File: src/rtl/quad_enc_imit_if.sv
// -----------------------------------------------------------------------------
// quad_enc_imit_if
// Request/observation bundle for one quadrature encoder imitator channel.
//   master (motion core side): drives clr, ena, step, dir; observes outputs
//   slave  (imitator side)   : consumes clr, ena, step, dir; drives
//                              A, B, Z (quadrature + index), pos (signed
//                              emitted position), busy, overflow
// -----------------------------------------------------------------------------
interface quad_enc_imit_if;
    logic               clr;
    logic               ena;
    logic               step;
    logic               dir;
    logic               A;
    logic               B;
    logic               Z;
    logic signed [31:0] pos;
    logic               busy;
    logic               overflow;

    modport master (
        output clr, ena, step, dir,
        input  A, B, Z, pos, busy, overflow
    );

    modport slave (
        input  clr, ena, step, dir,
        output A, B, Z, pos, busy, overflow
    );
endinterface

File: src/rtl/quad_enc_imit.sv
// -----------------------------------------------------------------------------
// quad_enc_imit
// Single-channel quadrature encoder imitator. Step/dir count requests are
// accumulated in a signed pending counter and paid out as rate-limited A/B
// quadrature edges (at most one edge every MIN_GAP clocks), together with a
// once-per-revolution Z index and the signed emitted position.
//
// Ports:
//   clk   system clock
//   aclr  asynchronous reset, active-high
//   sclr  synchronous clear (same effect as aclr)
//   bus   quad_enc_imit_if.slave:
//           clr      synchronous channel clear
//           ena      edge emission enable (requests still accumulate when 0)
//           step/dir one-cycle count request, dir=1 -> +1, dir=0 -> -1
//           A/B      registered quadrature phases (A leads B when counting up)
//           Z        registered index, high while revolution index is 0
//           pos      registered signed emitted position (wraps mod 2^32)
//           busy     registered (pending != 0)
//           overflow sticky: a request was dropped at saturation
// -----------------------------------------------------------------------------
module quad_enc_imit #(
    parameter int MIN_GAP = 4,
    parameter int ZPR     = 4000,
    parameter int PEND_W  = 8
) (
    input  logic           clk,
    input  logic           aclr,
    input  logic           sclr,
    quad_enc_imit_if.slave bus
);

    localparam int GAP_W = $clog2(MIN_GAP);
    localparam int REV_W = $clog2(ZPR);
    localparam int EXT_W = PEND_W + 1;

    localparam logic [GAP_W-1:0]  GAP_ZERO   = {GAP_W{1'b0}};
    localparam logic [GAP_W-1:0]  GAP_ONE    = GAP_W'(1);
    localparam logic [GAP_W-1:0]  GAP_RELOAD = GAP_W'(MIN_GAP - 1);
    localparam logic [REV_W-1:0]  REV_ZERO   = {REV_W{1'b0}};
    localparam logic [REV_W-1:0]  REV_ONE    = REV_W'(1);
    localparam logic [REV_W-1:0]  REV_LAST   = REV_W'(ZPR - 1);
    localparam logic [PEND_W-1:0] PEND_ZERO  = {PEND_W{1'b0}};
    localparam logic [EXT_W-1:0]  EXT_ZERO   = {EXT_W{1'b0}};
    localparam logic [EXT_W-1:0]  EXT_PLUS   = EXT_W'(1);
    localparam logic [EXT_W-1:0]  EXT_MINUS  = {EXT_W{1'b1}};
    localparam logic [31:0]       POS_ZERO   = 32'h0000_0000;
    localparam logic [31:0]       POS_ONE    = 32'h0000_0001;

    // Phase encoding equals {A,B} so the outputs come straight off the state.
    typedef enum logic [1:0] {
        PH_00 = 2'b00,
        PH_10 = 2'b10,
        PH_11 = 2'b11,
        PH_01 = 2'b01
    } phase_e;

    phase_e            phase_r;
    phase_e            phase_nxt_s;
    logic [PEND_W-1:0] pend_r;
    logic [PEND_W-1:0] pend_nxt_s;
    logic [GAP_W-1:0]  gap_r;
    logic [GAP_W-1:0]  gap_nxt_s;
    logic [REV_W-1:0]  rev_r;
    logic [REV_W-1:0]  rev_nxt_s;
    logic [31:0]       pos_r;
    logic [31:0]       pos_nxt_s;
    logic              z_r;
    logic              busy_r;
    logic              ovf_r;
    logic              ovf_nxt_s;

    logic              sync_clr_s;
    logic              emit_s;
    logic              emit_up_s;
    logic [EXT_W-1:0]  pend_ext_s;
    logic [EXT_W-1:0]  req_ext_s;
    logic [EXT_W-1:0]  emit_ext_s;
    logic [EXT_W-1:0]  sum_full_s;
    logic [EXT_W-1:0]  sum_keep_s;
    logic              sat_s;

    // Soft clear and per-channel clear have identical effect.
    assign sync_clr_s = sclr | bus.clr;

    // Edge qualification: emit from the registered pending value only, so a
    // request seen this cycle can be paid out at the earliest next cycle.
    always_comb begin
        emit_s    = 1'b0;
        emit_up_s = 1'b0;
        if (bus.ena && (gap_r == GAP_ZERO) && (pend_r != PEND_ZERO)) begin
            emit_s    = 1'b1;
            emit_up_s = ~pend_r[PEND_W-1];
        end else begin
            emit_s    = 1'b0;
            emit_up_s = 1'b0;
        end
    end

    // Pending accumulator: pending + req - emit, computed one bit wider so a
    // saturating result is detected by the two top bits disagreeing. On
    // saturation only the request is dropped; the emission is still paid.
    always_comb begin
        pend_ext_s = {pend_r[PEND_W-1], pend_r};
        req_ext_s  = EXT_ZERO;
        emit_ext_s = EXT_ZERO;
        if (bus.step) begin
            if (bus.dir) begin
                req_ext_s = EXT_PLUS;
            end else begin
                req_ext_s = EXT_MINUS;
            end
        end else begin
            req_ext_s = EXT_ZERO;
        end
        if (emit_s) begin
            if (emit_up_s) begin
                emit_ext_s = EXT_PLUS;
            end else begin
                emit_ext_s = EXT_MINUS;
            end
        end else begin
            emit_ext_s = EXT_ZERO;
        end
        sum_full_s = pend_ext_s + req_ext_s - emit_ext_s;
        sum_keep_s = pend_ext_s - emit_ext_s;
        sat_s      = sum_full_s[PEND_W] ^ sum_full_s[PEND_W-1];
        if (sat_s) begin
            pend_nxt_s = sum_keep_s[PEND_W-1:0];
            ovf_nxt_s  = 1'b1;
        end else begin
            pend_nxt_s = sum_full_s[PEND_W-1:0];
            ovf_nxt_s  = ovf_r;
        end
    end

    // Gap counter: reload on every edge, otherwise count down and park at 0.
    // It keeps running while ena is low so a resumed burst is not delayed.
    always_comb begin
        gap_nxt_s = gap_r;
        if (emit_s) begin
            gap_nxt_s = GAP_RELOAD;
        end else if (gap_r != GAP_ZERO) begin
            gap_nxt_s = gap_r - GAP_ONE;
        end else begin
            gap_nxt_s = GAP_ZERO;
        end
    end

    // Quadrature phase next state: one Gray step per edge, so only one of
    // A/B can toggle in any cycle, even across a direction reversal.
    always_comb begin
        phase_nxt_s = phase_r;
        if (emit_s) begin
            case (phase_r)
                PH_00:   phase_nxt_s = emit_up_s ? PH_10 : PH_01;
                PH_10:   phase_nxt_s = emit_up_s ? PH_11 : PH_00;
                PH_11:   phase_nxt_s = emit_up_s ? PH_01 : PH_10;
                PH_01:   phase_nxt_s = emit_up_s ? PH_00 : PH_11;
                default: phase_nxt_s = PH_00;
            endcase
        end else begin
            phase_nxt_s = phase_r;
        end
    end

    // Position and revolution index; the index wraps modulo ZPR in both
    // directions so Z marks the same mechanical angle either way.
    always_comb begin
        pos_nxt_s = pos_r;
        rev_nxt_s = rev_r;
        if (emit_s) begin
            if (emit_up_s) begin
                pos_nxt_s = pos_r + POS_ONE;
                if (rev_r == REV_LAST) begin
                    rev_nxt_s = REV_ZERO;
                end else begin
                    rev_nxt_s = rev_r + REV_ONE;
                end
            end else begin
                pos_nxt_s = pos_r - POS_ONE;
                if (rev_r == REV_ZERO) begin
                    rev_nxt_s = REV_LAST;
                end else begin
                    rev_nxt_s = rev_r - REV_ONE;
                end
            end
        end else begin
            pos_nxt_s = pos_r;
            rev_nxt_s = rev_r;
        end
    end

    // Phase state register.
    always_ff @(posedge clk or posedge aclr) begin
        if (aclr) begin
            phase_r <= PH_00;
        end else if (sync_clr_s) begin
            phase_r <= PH_00;
        end else begin
            phase_r <= phase_nxt_s;
        end
    end

    // Datapath registers: accumulator, gap, index, position and flags all
    // update on the same edge as the phase so A/B/Z/pos stay coherent.
    always_ff @(posedge clk or posedge aclr) begin
        if (aclr) begin
            pend_r <= PEND_ZERO;
            gap_r  <= GAP_ZERO;
            rev_r  <= REV_ZERO;
            pos_r  <= POS_ZERO;
            z_r    <= 1'b1;
            busy_r <= 1'b0;
            ovf_r  <= 1'b0;
        end else if (sync_clr_s) begin
            pend_r <= PEND_ZERO;
            gap_r  <= GAP_ZERO;
            rev_r  <= REV_ZERO;
            pos_r  <= POS_ZERO;
            z_r    <= 1'b1;
            busy_r <= 1'b0;
            ovf_r  <= 1'b0;
        end else begin
            pend_r <= pend_nxt_s;
            gap_r  <= gap_nxt_s;
            rev_r  <= rev_nxt_s;
            pos_r  <= pos_nxt_s;
            z_r    <= (rev_nxt_s == REV_ZERO);
            busy_r <= (pend_nxt_s != PEND_ZERO);
            ovf_r  <= ovf_nxt_s;
        end
    end

    assign bus.A        = phase_r[1];
    assign bus.B        = phase_r[0];
    assign bus.Z        = z_r;
    assign bus.pos      = pos_r;
    assign bus.busy     = busy_r;
    assign bus.overflow = ovf_r;

endmodule

File: src/flat_wrapper.sv
// flat-port wrapper written by rule: the top's interface ports become plain ports
module quad_enc_imit_flat 
#(
    parameter int MIN_GAP = 4,
    parameter int ZPR     = 4000,
    parameter int PEND_W  = 8
)
  (clk, aclr, sclr, bus_clr, bus_ena, bus_step, bus_dir, bus_A, bus_B, bus_Z, bus_pos, bus_busy, bus_overflow);
  quad_enc_imit_if bus_i ();
  input  logic clk;
  input  logic aclr;
  input  logic sclr;
  input wire logic [$bits(bus_i.clr)-1:0] bus_clr;
  input wire logic [$bits(bus_i.ena)-1:0] bus_ena;
  input wire logic [$bits(bus_i.step)-1:0] bus_step;
  input wire logic [$bits(bus_i.dir)-1:0] bus_dir;
  output wire logic [$bits(bus_i.A)-1:0] bus_A;
  output wire logic [$bits(bus_i.B)-1:0] bus_B;
  output wire logic [$bits(bus_i.Z)-1:0] bus_Z;
  output wire logic [$bits(bus_i.pos)-1:0] bus_pos;
  output wire logic [$bits(bus_i.busy)-1:0] bus_busy;
  output wire logic [$bits(bus_i.overflow)-1:0] bus_overflow;
  assign bus_i.clr = bus_clr;
  assign bus_i.ena = bus_ena;
  assign bus_i.step = bus_step;
  assign bus_i.dir = bus_dir;
  assign bus_A = bus_i.A;
  assign bus_B = bus_i.B;
  assign bus_Z = bus_i.Z;
  assign bus_pos = bus_i.pos;
  assign bus_busy = bus_i.busy;
  assign bus_overflow = bus_i.overflow;
  quad_enc_imit #(.MIN_GAP(MIN_GAP), .ZPR(ZPR), .PEND_W(PEND_W)) u_core (.clk(clk), .aclr(aclr), .sclr(sclr), .bus(bus_i));
endmodule
File: config.mk
export PLATFORM = asap7
export DESIGN_NAME = quad_enc_imit_flat
export DESIGN_NICKNAME = d
export VERILOG_FILES = /design/src/rtl/quad_enc_imit_if.sv /design/src/rtl/quad_enc_imit.sv /design/src/flat_wrapper.sv
export SDC_FILE = /design/constraint.sdc
export NUM_CORES = 1
export LEC_CHECK = 0
export BUFFER_PORTS_ARGS = -buffer_cell BUFx2_ASAP7_75t_R
export CORE_UTILIZATION = 48
export CORNER = BC
export CTS_CLUSTER_DIAMETER = 5
export DETAILED_ROUTE_END_ITERATION = 10
export PLACE_DENSITY = 0.78
export REMOVE_ABC_BUFFERS = 1
export SYNTH_ARGS = -nofsm -noshare
export SYNTH_HDL_FRONTEND = slang
export SYNTH_SLANG_ARGS = --single-unit
File: constraint.sdc
# times in ps, capacitances in fF
create_clock -name clk -period 570 [get_ports clk]
set_input_delay 114 -clock clk [delete_from_list [all_inputs] [get_ports clk]]
set_output_delay 114 -clock clk [all_outputs]
set_load 5 [all_outputs]
==> results of run 1 <==
==> power groups by stage <==
stage	Clock, mW	Sequential [mW]	Combinational (mW)
2_1_floorplan	0	0.241	1.30
5_1_grt	0.131	0.250	1.50
3_3_place_gp	0	0.246	1.42
4_1_cts	0.125	0.245	1.44
6_report	0.124	0.245	1.45
3_5_place_dp	0	0.247	1.44
==> cell families (layout without fill, tap and decap cells) <==
group / Yosys count / count (layout) / share of synthesized area, %
and+or+nand+nor: 260 / 260 / 30.93
adders and majority gates: 15 / 15 / 3.280
xor gates and xnor gates: 49 / 49 / 9.823
AOI/OAI and AO/OA: 137 / 137 / 19.50
other: 1 / 59 / 0.05467
buffers and inverters: 120 / 139 / 8.456
DFF: 59 / 59 / 27.96
==> cells in the mapped netlist, drive strengths merged (2+ instances only) <==
cell	count	area, um^2
OR3	35	3.062
AO221	3	0.4374
MAJ	6	0.7873
OA211	11	1.283
XOR2	2	0.3208
OA21	36	3.674
NOR3	2	0.3208
OAI21	16	1.866
AOI211	2	0.3499
INV	73	3.251
AND2	47	4.112
AO211	2	0.4666
OA22	3	0.4374
AOI221	2	0.4082
OR4	22	2.245
AO32	7	0.8165
FA	9	1.837
XNOR2	47	7.538
NAND3	5	0.8019
AND4	20	2.041
AOI21	9	1.050
OR2	14	1.225
AND5	9	1.225
BUF	47	3.514
AO22	6	0.7873
NOR2	26	2.274
AND3	36	3.149
OR5	15	1.750
AO21	35	3.076
DFFASRHQN	59	22.37
NAND2	29	2.537
==> per-layer routing <==
metal  global-route usage [%]  share of wire [%]  vias to the layer above
M3                      18.65                 51                      367
M4                      1.667                9.4                       42
M2                      20.96                 38                     3439
M5                      2.246                2.2                        0
M7                          0                  0                        -
M1                          -                  -                     2307
M6                          0                  0                        0
==> layout make-up <==
| type | count | area, um^2 |
|---|---|---|
| fill | 871 | 75.89 |
| multi-input combinational | 461 | 50.83 |
| sequential | 59 | 22.37 |
| timing repair buffer | 50 | 3.747 |
| inverter | 73 | 3.251 |
| tap | 94 | 2.741 |
| tie | 59 | 2.581 |
| clock buffer | 15 | 1.618 |
| clock inverter | 1 | 0.07290 |
==> metrics by stage <==
stage	setup slack (ps)	hold WS [ps]	total power [mW]
global placement	41.82	43.45	1.668
detailed placement	30.20	43.56	1.689
finish	76.91	43.86	1.821
floorplan	22.84	38.46	1.540
global route	65.29	44.35	1.885
CTS	75.89	43.82	1.815
==> worst paths after layout <==
check | end | cells past startpoint
worst min register to register | u_core.bus.overflow | 1
worst max register to register | u_core.pend_r[2] | 14
min in group asynchronous | u_core.bus.pos[26] | 3
worst max-delay path | u_core.pend_r[2] | 15
worst min-delay path | u_core.bus.overflow | 1
max in group asynchronous | u_core.bus.Z | 3
==> flip-flops by register name, indices dropped and copies added, names as in the netlist <==
register	cells
u_core.pend_r	8
u_core.bus.busy	1
u_core.phase_r	2
u_core.rev_r	12
u_core.bus.pos	32
u_core.bus.Z	1
u_core.bus.overflow	1
u_core.gap_r	2
==> out/metrics.cfg, run 1 <==
[pwr]
p_sw_share_pct=45.77
seq_power_share_pct=13.5
p_switching_mw=0.8333
leakage_nw=50.33
power_frac_comb_pct=79.7
p_int_mw=0.9872
p_clk_share_pct=6.8
peakVddDrop_v=0.004249
p_per_area_mw_per_mm2=20880

[setup_path]
crit_fanout=8
cp-startpoint=bus_ena
path_cells=BUFx2 > NAND3x1 > OR2x2 > BUFx3 > FAx1 > FAx1 > INVx1 > MAJx2 > MAJx2 > AO22x1 > OR3x1 > AO21x1 > AND2x2 > NOR2x1 > OA21x2
crit_path_end_kind=register
critPathBufInv=3
critPathMaxStageDelay_ps=68
rrSetupSlack_ps=101
timing.rr.start=u_core.gap_r[1]
worstPathArrival_ps=524
critPathKind=in2reg
slowest_stage=FAx1
path_delay_family=adder cells
worstSetupStartpointType=input port
cp.required_ps=601

[placed_design]
dpl_cell_area_um2=85.51
gp_congestion=0.5482
hpwlAfterDp_um=1166
portBuffers=43
dp_cells=796

[timing]
hold_violations=0
period_share_pct=86.51
relSlewSlack_pct=27.50
rsz0062_at_grt=false
max_freq_mhz=2028
setup_violations=0
drv_slew=0
tightest_slew_ps=232.0
finalWorstPathRequiredPeriod_ps=493.1
skew_ps=3.562
tns_ps=0

[layout]
diodes=0
drive_gt1_share_pct=33.70
layout_commonest_cell=INVx1
fin_util_pct=53.47
num-nets-final=729
fin_area_um2=87.20
syn2layout_area_growth_pct=9.004
layout.cells.non_filler=812
layout_common_cells=INVx1 (71), DFFASRHQNx1 (59), TIEHIx1 (59)

[floorplanning]
ios=44
die_y_um=14.91
die_w_um=14.91
core_um2=163.1
initial_core_util_pct=49.05
rows=47
dieArea_um2=222.3

[clock_network]
clock_sinks=59
postCtsSetupBuffers=0
postCtsResizedCells=0
cts_buffer_depth=2
cts_max_level=3
cts_buffers=9
ctsRootBufferMaster=BUFx4
clkLatencyLatePin_ps=47
ctsHoldBuffers=0
cts_tree=done
clk_pin_slew_ps=16

[synth]
synth_seq_area_share_pct=27.96
synth_cell_type_count=43
synthCells=641
ys.flop_type=DFFASRHQNx1
syn_area_um2=80.00
synth-async-reset-ratio_pct=100.0
yosysWarnings=1
ys_seq_elements=59
avgSynthCellArea_um2=0.1248

[run_status]
status=completed

[route]
drc=0
wire_per_inst_um=2.014
totalWireLength_um=1635
drt-pass1-iter-count=4
drt_iter0_markers=171
ant_nets=0
routedLengthm2_um=614
wl_m3_um=830
routed-wl-m4_um=153
vias=6155
vias_per_cell=7.580

[global_routing]
grt_pass1_vias=5456
grt_pass1_wl_um=2672
grt_use_total_pct=8.974
gr-total-overflow=0
grt_max_degree=60

[min_path]
hold_start=u_core.bus.overflow
min_path_type=reg2reg

[job]
maxCapViolations=0

Note: power is estimated with default switching activity, not from simulation.
==> run 2: changes to the inputs <==
--- a/config.mk
+++ b/config.mk
@@ -6,6 +6,8 @@
 export NUM_CORES = 1
 export LEC_CHECK = 0
 export BUFFER_PORTS_ARGS = -buffer_cell BUFx2_ASAP7_75t_R
+export CORE_ASPECT_RATIO = 0.8
+export CORE_MARGIN = 1.2
 export CORE_UTILIZATION = 48
 export CORNER = BC
 export CTS_CLUSTER_DIAMETER = 5
==> out/metrics.cfg, run 2 (synthesized netlist as in run 1, its figures left out) <==
[clock_network]
ctsRootBufferMaster=BUFx4
clk_pin_slew_ps=17
ctsHoldBuffers=0
cts_tree=done
cts_buffers=9
clock_sinks=59
clkLatencyLatePin_ps=47
cts_buffer_depth=2
cts_max_level=3
postCtsResizedCells=0
postCtsSetupBuffers=0

[route]
wire_per_inst_um=2.066
drc=0
totalWireLength_um=1655
drt_iter0_markers=182
drt-pass1-iter-count=4
vias=6278
ant_nets=0
vias_per_cell=7.838

[min_path]
whs_path_depth=1
whs_endpoint=u_core.bus.overflow
hold_start=u_core.bus.overflow
min_path_type=reg2reg

[timing]
rsz0062_at_grt=false
relSlewSlack_pct=27.79
skew_ps=3.662
tns_ps=0
finalWorstPathRequiredPeriod_ps=501.0
drv_slew=0
period_share_pct=87.90
max_freq_mhz=1996
tightest_slew_ps=231.1
hold_violations=0
setup_violations=0

[placed_design]
dpl_cell_area_um2=85.13
portBuffers=43
gp_congestion=0.5717
hpwlAfterDp_um=1182

[floorplanning]
ios=44
die_w_um=16.83
dieArea_um2=234.8
rows=42
initial_core_util_pct=49.11
core_um2=162.9
die_y_um=13.95

[pwr]
leakage_nw=50.28
power_frac_comb_pct=79.6
p_int_mw=0.9826
p_per_area_mw_per_mm2=21110
p_sw_share_pct=46.42
seq_power_share_pct=13.3
p_switching_mw=0.8512
p_clk_share_pct=7.0
peakVddDrop_v=0.005673

[layout]
num-nets-final=728
drive_gt1_share_pct=33.61
multi_input_area_um2=50.83
regArea_um2=22.37
fin_area_um2=86.88
syn2layout_area_growth_pct=8.603
nFillCells=861
layout_commonest_cell=INVx1
diodes=0
layout_common_cells=INVx1 (71), DFFASRHQNx1 (59), TIEHIx1 (59)
largest_reg_flops=32

[global_routing]
grt_pass1_vias=5470
grt_use_total_pct=8.534
grt_max_degree=53
grt_pass1_wl_um=2681
gr-total-overflow=0

[setup_path]
timing.rr.end=u_core.pend_r[4]
crit_path_end_kind=register
worstSetupStartpointType=input port
critPathKind=in2reg
crit_fanout=8
cp.required_ps=602
worstRegToRegCells=15
critPathMaxStageDelay_ps=58
rrSetupSlack_ps=91
slowest_stage=FAx1
worstPathArrival_ps=533
timing.rr.start=u_core.gap_r[0]
path_cells=BUFx2 > NAND3x1 > OR2x2 > FAx1 > INVx1 > FAx1 > FAx1 > INVx1 > MAJx2 > MAJx2 > AO22x1 > OR3x1 > AO21x1 > AND2x2 > NAND2x1 > OA211x2
cp_common_cell=FAx1

[job]
maxCapViolations=0

[run_status]
status=completed

## run 2: cell count changes in the layout (fill, tap and decap cells not counted)
cell   before  now
BUFx2      47   43
BUFx3       7    6
INVx3       1    2
INVx5       0    1
INVx4       1    3
## run 2: routing by layer
metal / up-vias / track usage [%] / wire length (um)
M2: 3477 / 21.68 / 638
M7: - / 0 / 0
M5: 0 / 1.725 / 29
M6: 0 / 0 / 0
M1: 2305 / - / -
M3: 461 / 15.94 / 788
M4: 35 / 2.350 / 198
## run 2: power by group through the flow
stage	combinational [mW]	sequential, mW	clock, mW
6_report	1.46	0.245	0.129
4_1_cts	1.45	0.244	0.129
3_5_place_dp	1.44	0.247	0
3_3_place_gp	1.42	0.245	0
5_1_grt	1.51	0.249	0.134
2_1_floorplan	1.30	0.241	0
## run 2: layout make-up
class | count | area share, %
flip-flops and latches | 59 | 25.74
clock inverters | 5 | 0.4867
multi-input cells | 461 | 58.50
clock buffers | 11 | 1.527
repair buffers | 49 | 4.212
inverters | 73 | 3.742
well taps | 84 | 2.819
tie cells | 59 | 2.970
## run 2: worst max-delay path by stage
stage,start,to,cells past startpoint
2_1_floorplan,bus_ena,u_core.pend_r[4],15
3_3_place_gp,bus_ena,u_core.pend_r[4],16
3_5_place_dp,bus_ena,u_core.pend_r[4],16
4_1_cts,bus_ena,u_core.pend_r[4],16
5_1_grt,bus_ena,u_core.pend_r[4],16
6_report,bus_ena,u_core.pend_r[4],16
## run 2: stage by stage
step	util, %	setup slack, ps	instances	power, mW	hold slack (ps)
after floorplan	-	22.84	652	1.540	38.46
after global routing	53.34	59.03	801	1.896	42.51
after global placement	52.26	37.93	785	1.669	40.53
after detailed placement	52.26	28.71	785	1.692	41.02
after CTS	53.34	75.55	801	1.822	41.20
final	53.34	68.98	801	1.834	41.53
## run 2: critical path: cells and delay by family
kind                     cells  cell delay, ps
adder cells (fa/ha/maj)      5             157
AND/OR/NAND/NOR              5             132
AO/OA/AOI/OAI                3              84
buffers and inverters        3              39
==> run 3: changes to the inputs <==
--- a/config.mk
+++ b/config.mk
@@ -12,7 +12,7 @@
 export CORNER = BC
 export CTS_CLUSTER_DIAMETER = 5
 export DETAILED_ROUTE_END_ITERATION = 10
-export PLACE_DENSITY = 0.78
+export PLACE_DENSITY = 0.66
 export REMOVE_ABC_BUFFERS = 1
 export SYNTH_ARGS = -nofsm -noshare
 export SYNTH_HDL_FRONTEND = slang
==> out/metrics.cfg, run 3 (synthesized netlist as in run 1, its figures left out) <==
[setup_path]
timing.rr.start=u_core.gap_r[1]
critPathKind=in2reg
worstSetupStartpointType=input port
cp.required_ps=601
worstPathArrival_ps=523
rrSetupSlack_ps=101
worstRegToRegCells=14
cp-startpoint=bus_ena
crit_fanout=8
crit_path_end_kind=register
timing.rr.end=u_core.pend_r[4]

[clock_network]
clkLatencyLatePin_ps=47
ctsHoldBuffers=0
postCtsSetupBuffers=0
ctsRootBufferMaster=BUFx4
postCtsResizedCells=0
cts_buffer_depth=2
cts_max_level=3
cts_buffers=9
clk_pin_slew_ps=15
clock_sinks=59
cts_tree=done

[layout]
fin_util_pct=53.36
multi_input_area_um2=50.83
layout_commonest_cell=INVx1
num-nets-final=728
regArea_um2=22.37
layout_common_cells=INVx1 (70), DFFASRHQNx1 (59), TIEHIx1 (59)
nFillCells=903
syn2layout_area_growth_pct=8.639
diodes=0
drive_gt1_share_pct=33.66
layout.cells.non_filler=800
largest_reg_flops=32

[floorplanning]
ios=44
rows=42
dieArea_um2=234.8
initial_core_util_pct=49.11
core_um2=162.9
die_w_um=16.83
die_y_um=13.95

[timing]
drv_slew=0
rsz0062_at_grt=false
holdWs_ps=40.72
period_share_pct=86.29
skew_ps=3.650
setup_violations=0
max_freq_mhz=2033
tns_ps=0
tightest_slew_ps=233.4
relSlewSlack_pct=27.07
finalWorstPathRequiredPeriod_ps=491.9
hold_violations=0

[route]
drc=0
routedLengthm2_um=726
wl_m3_um=759
drt_iter0_markers=229
drt-pass1-iter-count=3
routed.top_layer=M5
vias_per_cell=7.763
vias=6210
ant_nets=0
wire_per_inst_um=2.103
totalWireLength_um=1682
routed-wl-m4_um=165

[pwr]
p_per_area_mw_per_mm2=21030
seq_power_share_pct=13.5
power_frac_comb_pct=79.4
p_clk_share_pct=7.2
p_int_mw=0.9922
peakVddDrop_v=0.005576
p_sw_share_pct=45.70
p_switching_mw=0.8352
leakage_nw=50.38

[placed_design]
gp_congestion=0.5430
hpwlAfterDp_um=1173
portBuffers=43
dp_cells=785

[min_path]
min_path_type=reg2reg
hold_start=u_core.bus.overflow
whs_endpoint=u_core.bus.overflow
whs_path_depth=1

[global_routing]
grt_use_total_pct=8.717
gr-total-overflow=0
grt_pass1_wl_um=2693
grt_pass1_vias=5430
grt_max_degree=60

[job]
maxCapViolations=0

[run_status]
status=completed

==> run 3: layout make-up <==
cell class                      count  share of cell area, %
Tap cell                           84                  2.818
Sequential cell                    59                  25.73
Clock inverter                      1                0.08388
Multi-Input combinational cell    461                  58.48
Tie cell                           59                  2.969
Timing Repair Buffer               49                  4.211
Inverter                           73                  3.758
Clock buffer                       14                  1.946
==> run 3: worst max-delay path by stage <==
stage | end | slack, ps | cells past startpoint
2_1_floorplan | u_core.pend_r[4] | 23 | 15
3_3_place_gp | u_core.pend_r[4] | 42 | 15
3_5_place_dp | u_core.pend_r[4] | 34 | 15
5_1_grt | u_core.pend_r[1] | 73 | 15
4_1_cts | u_core.pend_r[4] | 82 | 15
6_report | u_core.pend_r[4] | 78 | 15
==> run 3: metal layers <==
layer	GRT usage (%)	vias up
M6	0	0
M1	-	2304
M4	2.883	32
M3	15.81	368
M2	22.23	3506
M7	0	-
M5	1.760	0
==> run 3: per-stage QoR <==
stage	worst slack (ps)	cell area (um^2)	power [mW]
2_1_floorplan	22.84	79.02	1.540
3_3_place_gp	41.59	85.15	1.677
3_5_place_dp	33.87	85.15	1.690
4_1_cts	82.15	86.91	1.822
5_1_grt	72.75	86.91	1.895
6_report	78.12	86.91	1.827
==> run 3: power by group through the flow <==
| stage | Sequential (mW) | Combinational, mW | Clock, mW |
|---|---|---|---|
| finish | 0.246 | 1.45 | 0.131 |
| global route | 0.251 | 1.51 | 0.136 |
| CTS | 0.245 | 1.45 | 0.131 |
| detailed placement | 0.248 | 1.44 | 0 |
| global placement | 0.248 | 1.43 | 0 |
| floorplan | 0.241 | 1.30 | 0 |
==> run 3: critical path: stages <==
cell     delay [ps]
BUFx2            12
NAND3x1          24
OR2x2            25
BUFx3            24
FAx1             69
FAx1             40
INVx1            12
MAJx2            22
MAJx2            23
AO22x1           29
OR3x1            28
AO21x1           33
AND2x2           33
NAND2x1          12
OA211x2          20
